===== src/rtl/sr_cmd_pkg.sv =====
// ---------------------------------------------------------------------------
// sr_cmd_pkg : shared state/command types and request decode for the SR sequencer
// Revision   : 1.0
// ---------------------------------------------------------------------------
`default_nettype none

package sr_cmd_pkg;

  typedef enum logic [1:0] {
    ST_IDLE   = 2'd0,
    ST_DRIVE  = 2'd1,
    ST_SETTLE = 2'd2
  } state_t;

  typedef enum logic [1:0] {
    CMD_NOP = 2'd0,
    CMD_SET = 2'd1,
    CMD_CLR = 2'd2
  } cmd_t;

  // pol selects the winner when both requests are raised: 1 = set, 0 = clear
  function automatic cmd_t decode_cmd(input logic set, input logic clr, input logic pol);
    if (set && clr) return pol ? CMD_SET : CMD_CLR;
    else if (set)   return CMD_SET;
    else if (clr)   return CMD_CLR;
    else            return CMD_NOP;
  endfunction

endpackage

`default_nettype wire


===== src/rtl/sr_cmd_timer.sv =====
// ---------------------------------------------------------------------------
// sr_cmd_timer : loadable down-counter with zero flag, holds at zero
// Revision     : 1.0
// ---------------------------------------------------------------------------
`default_nettype none

module sr_cmd_timer #(
  parameter int W = 2
) (
  input  logic         clk,
  input  logic         rst,
  input  logic         load,
  input  logic [W-1:0] load_val,
  output logic         zero
);

  logic [W-1:0] r_count;

  always_ff @(posedge clk or posedge rst) begin
    if (rst)                  r_count <= '0;
    else if (load)            r_count <= load_val;
    else if (r_count != '0)   r_count <= r_count - 1'b1;
  end

  assign zero = (r_count == '0);

endmodule

`default_nettype wire


===== src/rtl/sr_cmd_sequencer.sv =====
// ---------------------------------------------------------------------------
// sr_cmd_sequencer : valid/ready set/clear requests -> timed, non-overlapping s/r pulses
// Optional macro   : SR_CMD_FILTER_EN (drop commands that would not change shadow_q)
// Revision         : 1.0
// ---------------------------------------------------------------------------
`default_nettype none

module sr_cmd_sequencer #(
  parameter int HOLD_CYC     = 2,
  parameter int GAP_CYC      = 1,
  parameter int CONFLICT_POL = 0,
  parameter int CNT_W        = 8
) (
  input  logic             clk,
  input  logic             rst,
  input  logic             req_valid,
  input  logic             req_set,
  input  logic             req_clr,
  output logic             req_ready,
  output logic             s,
  output logic             r,
  output logic             busy,
  output logic             cmd_done,
  output logic             shadow_q,
  output logic [CNT_W-1:0] conflict_cnt
);

  import sr_cmd_pkg::*;

  localparam int TMAX = (HOLD_CYC > GAP_CYC) ? HOLD_CYC : GAP_CYC;
  localparam int TW   = $clog2(TMAX + 1);
  localparam logic [TW-1:0] HOLD_LD = TW'(HOLD_CYC - 1);
  localparam logic [TW-1:0] GAP_LD  = (GAP_CYC > 0) ? TW'(GAP_CYC - 1) : '0;

  state_t        r_state;
  cmd_t          r_cmd;
  cmd_t          w_dec;
  cmd_t          w_cmd;
  logic          w_accept;
  logic          w_conflict;
  logic          w_load;
  logic [TW-1:0] w_load_val;
  logic          w_zero;

  assign w_accept   = req_valid & req_ready;
  assign w_conflict = req_set & req_clr;
  assign w_dec      = decode_cmd(req_set, req_clr, CONFLICT_POL != 0);

`ifdef SR_CMD_FILTER_EN
  assign w_cmd = ((w_dec == CMD_SET && shadow_q) || (w_dec == CMD_CLR && !shadow_q))
                 ? CMD_NOP : w_dec;
`else
  assign w_cmd = w_dec;
`endif

  always_comb begin
    w_load     = 1'b0;
    w_load_val = HOLD_LD;
    if (r_state == ST_IDLE && w_accept && w_cmd != CMD_NOP) begin
      w_load = 1'b1;
    end else if (r_state == ST_DRIVE && w_zero && GAP_CYC > 0) begin
      w_load     = 1'b1;
      w_load_val = GAP_LD;
    end
  end

  sr_cmd_timer #(.W(TW)) u_timer (
    .clk      (clk),
    .rst      (rst),
    .load     (w_load),
    .load_val (w_load_val),
    .zero     (w_zero)
  );

  // s and r are only ever raised from IDLE on a decoded single command, so they cannot overlap
  always_ff @(posedge clk or posedge rst) begin
    if (rst) begin
      r_state   <= ST_IDLE;
      r_cmd     <= CMD_NOP;
      s         <= 1'b0;
      r         <= 1'b0;
      req_ready <= 1'b1;
      busy      <= 1'b0;
      cmd_done  <= 1'b0;
      shadow_q  <= 1'b0;
    end else begin
      cmd_done <= 1'b0;
      case (r_state)
        ST_IDLE: begin
          if (w_accept) begin
            if (w_cmd == CMD_NOP) begin
              cmd_done <= 1'b1;
            end else begin
              r_state   <= ST_DRIVE;
              r_cmd     <= w_cmd;
              s         <= (w_cmd == CMD_SET);
              r         <= (w_cmd == CMD_CLR);
              req_ready <= 1'b0;
              busy      <= 1'b1;
            end
          end
        end
        ST_DRIVE: begin
          if (w_zero) begin
            s        <= 1'b0;
            r        <= 1'b0;
            shadow_q <= (r_cmd == CMD_SET);
            if (GAP_CYC > 0) begin
              r_state <= ST_SETTLE;
            end else begin
              r_state   <= ST_IDLE;
              req_ready <= 1'b1;
              busy      <= 1'b0;
              cmd_done  <= 1'b1;
            end
          end
        end
        ST_SETTLE: begin
          if (w_zero) begin
            r_state   <= ST_IDLE;
            req_ready <= 1'b1;
            busy      <= 1'b0;
            cmd_done  <= 1'b1;
          end
        end
        default: begin
          r_state   <= ST_IDLE;
          s         <= 1'b0;
          r         <= 1'b0;
          req_ready <= 1'b1;
          busy      <= 1'b0;
        end
      endcase
    end
  end

  always_ff @(posedge clk or posedge rst) begin
    if (rst) begin
      conflict_cnt <= '0;
    end else if (w_accept && w_conflict && conflict_cnt != '1) begin
      conflict_cnt <= conflict_cnt + 1'b1;
    end
  end

endmodule

`default_nettype wire


===== config.mk =====
export PLATFORM = ihp-sg13g2
export DESIGN_NAME = sr_cmd_sequencer
export DESIGN_NICKNAME = d
export VERILOG_FILES = /design/src/rtl/sr_cmd_pkg.sv /design/src/rtl/sr_cmd_timer.sv /design/src/rtl/sr_cmd_sequencer.sv
export SDC_FILE = /design/constraint.sdc
export NUM_CORES = 1
export LEC_CHECK = 0
export BUFFER_PORTS_ARGS = -buffer_cell sg13g2_buf_2
export CAP_MARGIN = 30
export CORE_UTILIZATION = 27
export DETAILED_ROUTE_END_ITERATION = 10
export GPL_ROUTABILITY_DRIVEN = 0
export HOLD_SLACK_MARGIN = 0.03
export SETUP_SLACK_MARGIN = 0.5
export SLEW_MARGIN = 40
export SYNTH_ARGS = -nofsm -noshare
export SYNTH_HDL_FRONTEND = slang
export SYNTH_SLANG_ARGS = --single-unit

===== constraint.sdc =====
create_clock -name clk -period 1.2 [get_ports clk]
set_clock_uncertainty 0.05 [all_clocks]
set_input_delay 0.24 -clock clk [delete_from_list [all_inputs] [get_ports clk]]
set_output_delay 0.24 -clock clk [all_outputs]
set_load 0.005 [all_outputs]

=== Yosys cells after proc, flatten, opt, wreduce, memory -nomap -nowiden ===
Cells that the tools add are included.

* Reductions and logical operators: 17
* Add/subtract/negate cells: 2
* $mul: 0
* Order comparisons: 0
* Shift-type cells: 0
* Multiplexer cells: 32
* Bitwise gates (word level): 5
* Eq/ne operators: 10
* Divide/modulo/power cells: 0

{| class="wikitable"
|+ Operator list
! cell !! number
|-
| $mux 2 || 9
|-
| $mux 1 || 17
|-
| $pmux 1 s3 || 4
|-
| $reduce_and 4->1 || 3
|-
| $add 8x1->8 const B || 1
|-
| $ne 2x2->1 const B || 4
|-
| $ne 8x8->1 const B || 1
|-
| $eq 2x1->1 const B || 3
|-
| $logic_and 1x1->1 || 6
|-
| $logic_not 2->1 || 3
|-
| $pmux 2 s3 || 1
|-
| $reduce_bool 2->1 || 3
|-
| $eq 2x2->1 const B || 2
|-
| $not 1->1 || 3
|-
| $reduce_and 3->1 || 1
|-
| $and 1x1->1 || 2
|-
| $pmux 1 s2 || 1
|-
| $reduce_and 2->1 || 1
|-
| $sub 2x1->2 const B || 1
|}

* Memories: 0
* Register bits after elaboration: 20
* Bits of input ports: 5
* Word-level logic and storage cells: 76
* Output and inout bits: 14
* Latch bits: 0
* Bits in read-only memories: 0
* Bits in writable memories: 0

=== Depth between registers and ports, before layout ===
* Depth in word-level cells: 7
* Mapped depth: 4
* Mapped depth without buffers: 4

=== Hierarchy ===
A second synthesis with hierarchy kept.

* Cells, all modules: 107
* Area, all modules: 1767.1 um2

{| class="wikitable"
|+ Modules (own cells, without submodules)
! module !! sequential area each (um2) !! cells each !! instances !! area an instance (um2)
|-
| sr_cmd_sequencer || 881.8 || 97 || 1 || 1607.4
|-
| sr_cmd_timer || 98.0 || 10 || 1 || 159.7
|}

=== Worst setup path after synthesis ===
OpenSTA, ideal clock, no wires.

* Path type: reg-to-reg
* From: register conflict_cnt[2]
* To: register conflict_cnt[6]
* Path slack: 263 ps
* Period minus slack after synthesis: 937 ps
* Path buffers: 0
* Stages on the path, launching flop included: 5
* Data arrival time: 769 ps
* Library setup time: 118 ps
* Cells stage by stage: dfrbpq_1 > nand4_1 > nor3_2 > nand3_1 > mux2_1

* Longest elaborated chain between the ends: 2

{| class="wikitable"
|+ Ends and longest elaborated chain
! what !! RTL line !! RTL
|-
| start, declared || sr_cmd_sequencer.sv:25 || <nowiki>output logic [CNT_W-1:0] conflict_cnt</nowiki>
|-
| start signal, assigned || sr_cmd_sequencer.sv:141 || <nowiki>conflict_cnt <= conflict_cnt + 1'b1;</nowiki>
|-
| branches (longest 2 deep; another with $add 8x1->8) || -- ||
|}

Several ways; the timed one is not identified.
A chain may end at the register's enable or synchronous reset.

=== Worst setup path in the final report ===
* From: register conflict_cnt[1]
* To: register conflict_cnt[6]

Same word-level chain as after synthesis.

==> summary.md <==
| Metric | Value |
|---|---|
| Status | `complete, no violations` |
| Critical Path Source Type | `register` |
| Critical-path cell list | `nand4_1 -> nor3_2 -> nand3_1 -> mux2_1` |
| Vias per inst | `5.67` |
| Final TNS setup | `0 ps` |
| Final hold slack | `~260 ps` |
| Die ar. | `about 13000 µm²` |
| Antenna Nets Post-Route | `0` |
| Buf/Inv on CP | `0` |
| Iter 0 DRT Violations | `31` |
| IO Count | `19` |
| Post-route DRC | `0` |
| Row cnt | `20` |
| Clock Pin Slew Worst Setup and Hold Paths | `40 ps` |
| Clock sink total | `20` |
| CTS root buffer | `buf_4` |
| Area Overhead vs Synth | `45.9%` |
| First-pass GRT wire length | `5360 µm` |
| Drt pass-1 iters | `4` |
| Net Count, Synth | `89` |
| Post-synthesis register bit count | `20` |
| Worst-skew pair later-pin latency | `190 ps` |
| Worst vdd ir | `11.7 mV` |
| Core footprint | `~5800 µm²` |
| Share of layout cells above drive strength 1 | `49.7%` |
| Fin crit period | `between 900 and 1000 ps` |
| Pins Over Slew Limit | `0` |
| CP top delay family | `simple AND/OR/NAND/NOR gates` |
| Warning count from the yosys run | `1` |
| Total routed wirelength | `3420 µm` |
| Total GRT Usage | `3.90%` |
| Power per cell area | `1050 nW/µm²` |
| Worst-margin pin slew | `between 150 and 200 ps` |
| Setup violators final | `0` |
| CTS H-tree depth | `2` |
| CTS Hold Bufs | `0` |
| Max Buffers Root-to-Sink | `2` |
| Port buffer count | `18` |
| Synth Instances | `84` |
| Synth unique cells | `22` |
| Crit end category | `register` |
| Kind of critical path | `register to register` |
| Final cycle utilization of the critical path | `around four fifths` |
| Syn Std Cell Area | `1600 µm²` |
| Final Hold Fails | `0` |
| Avg Inst Size Synth | `19.1 µm²` |
| Total grt overflow | `0` |
| Die height | `approximately 110 µm` |
| Hold Crit Class | `input pin to asynchronous set/reset pin` |
| N_taps | `0` |
| Fin cells | `147` |
| RSZ-0062 raised after global routing | `true` |
| CP peak stage delay | `200 ps` |
| Leak pwr | `between 200 and 250 nW` |
| Arr. time, crit path | `990 ps` |
| DPL Wire Length | `2070 µm` |
| Initial antenna violation count | `0` |
| Dpl cells | `105` |
| Die Span X | `112 µm` |
| CTS Buf Count | `5` |
| Max FO, Critical Path | `3` |
| Fmax | `slightly above 1000 MHz` |
| Via count | `834` |
| Post-DP Area | `1820 µm²` |
| Slew headroom | `92.2%` |
| Max cap viols | `0` |
| Initial Util | `27.6%` |
| Vias in the first global route | `roughly 840` |
| CP max-delay cell | `dfrbpq_2` |
| Max-fanout violation count | `0` |
| Final std cell area, no fill | `2340 µm²` |
| Largest net degree at the start of global routing | `9` |
| CTS tree | `done` |
| Final #Nets | `151` |
| Wire length per cell | `23.2 µm` |
| Ant diodes | `0` |
| Worst Path Required | `1220 ps` |
| Sequential fraction of the synthesis area | `61.1%` |
[worst paths after layout]
path                                 start                 end  slack, ps  cells after the start
max in group asynchronous              rst     conflict_cnt[2]        610                      3
min in group clk                  r_cmd[0]            r_cmd[0]        260                      2
setup reg to reg           conflict_cnt[1]     conflict_cnt[6]        230                      4
setup / recovery           conflict_cnt[1]     conflict_cnt[6]        230                      4
hold reg to reg                   r_cmd[0]            r_cmd[0]        260                      2
hold / removal                         rst  u_timer.r_count[0]        260                      2
[state kept, by name (all words and copies together) (netlist names)]
name,flops
r,1
r_cmd,2
r_state,2
u_timer.r_count,2
s,1
conflict_cnt,8
cmd_done,1
shadow_q,1
busy,1
req_ready,1
[cells by family after synthesis]
family	Yosys count	synth area share [%]
mux	5	5.88
buf+inv	7	2.38
simple gates	34	20.0
compound gates	18	10.6
flops	20	61.1
[routing by layer]
layer	part of all wire (%)	global-route usage [%]	wire [µm]
Metal2	62	11.2	2110
Metal3	35	5.19	1200
Metal4	3.4	0	115
Metal5	0	0	0
[timing repair]
action	in CTS	in global routing
setup endpoints to repair	34	34
resized for setup	19	14
pin swaps	11	13
setup buffers	24	10
[metrics by stage]
| step | utilization (%) | power, mW | setup WS, ps |
|---|---|---|---|
| global route | 40.3 | 2.58 | 151 |
| global placement | 31.4 | 1.74 | 207 |
| detailed placement | 31.4 | 1.75 | 170 |
| floorplan | - | 1.55 | 305 |
| CTS | 37.7 | 2.28 | 225 |
| finish | 40.3 | 2.45 | 230 |
[cells in the final DEF (no fill, tap or decap), drive strengths merged]
| cell | count |
|---|---|
| a21o | 2 |
| a21oi | 6 |
| and2 | 1 |
| and3 | 1 |
| and4 | 1 |
| buf | 63 |
| dfrbpq | 20 |
| inv | 7 |
| mux2 | 5 |
| nand2 | 11 |
| nand2b | 3 |
| nand3 | 2 |
| nand3b | 1 |
| nand4 | 3 |
| nor2 | 5 |
| nor2b | 1 |
| nor3 | 3 |
| nor4 | 1 |
| o21ai | 10 |
| or2 | 1 |
[area by class of cell]
class                      instances  area (µm²)
fill                             353        3470
sequential                        20        1010
multi-input combinational         57         662
timing repair buffer              55         524
clock buffer                       8        94.3
inverter                           7        52.6
[cell usage after synthesis]
master	number	share of area (%)
a21o_1	2	1.6
a21oi_1	6	3.4
and2_1	1	0.57
and3_1	1	0.79
and4_1	1	0.90
dfrbpq_1	20	61
inv_1	7	2.4
mux2_1	3	3.4
mux2_2	2	2.5
nand2_1	11	5.0
nand2b_1	2	1.1
nand2b_2	1	0.90
nand3_1	2	1.1
nand3b_1	1	0.79
nand4_1	3	2.0
nor2_1	5	2.3
nor2b_1	1	0.57
nor3_1	1	0.57
nor3_2	2	2.0
nor4_1	1	0.68
o21ai_1	10	5.7
or2_2	1	0.68
[power by group]
group	internal, mW	switching (mW)
clock network	0.181	0.147
logic	0.458	0.337
registers	1.23	0.0979
total	1.87	0.581
No activity file was read; power rests on OpenSTA's default activity.
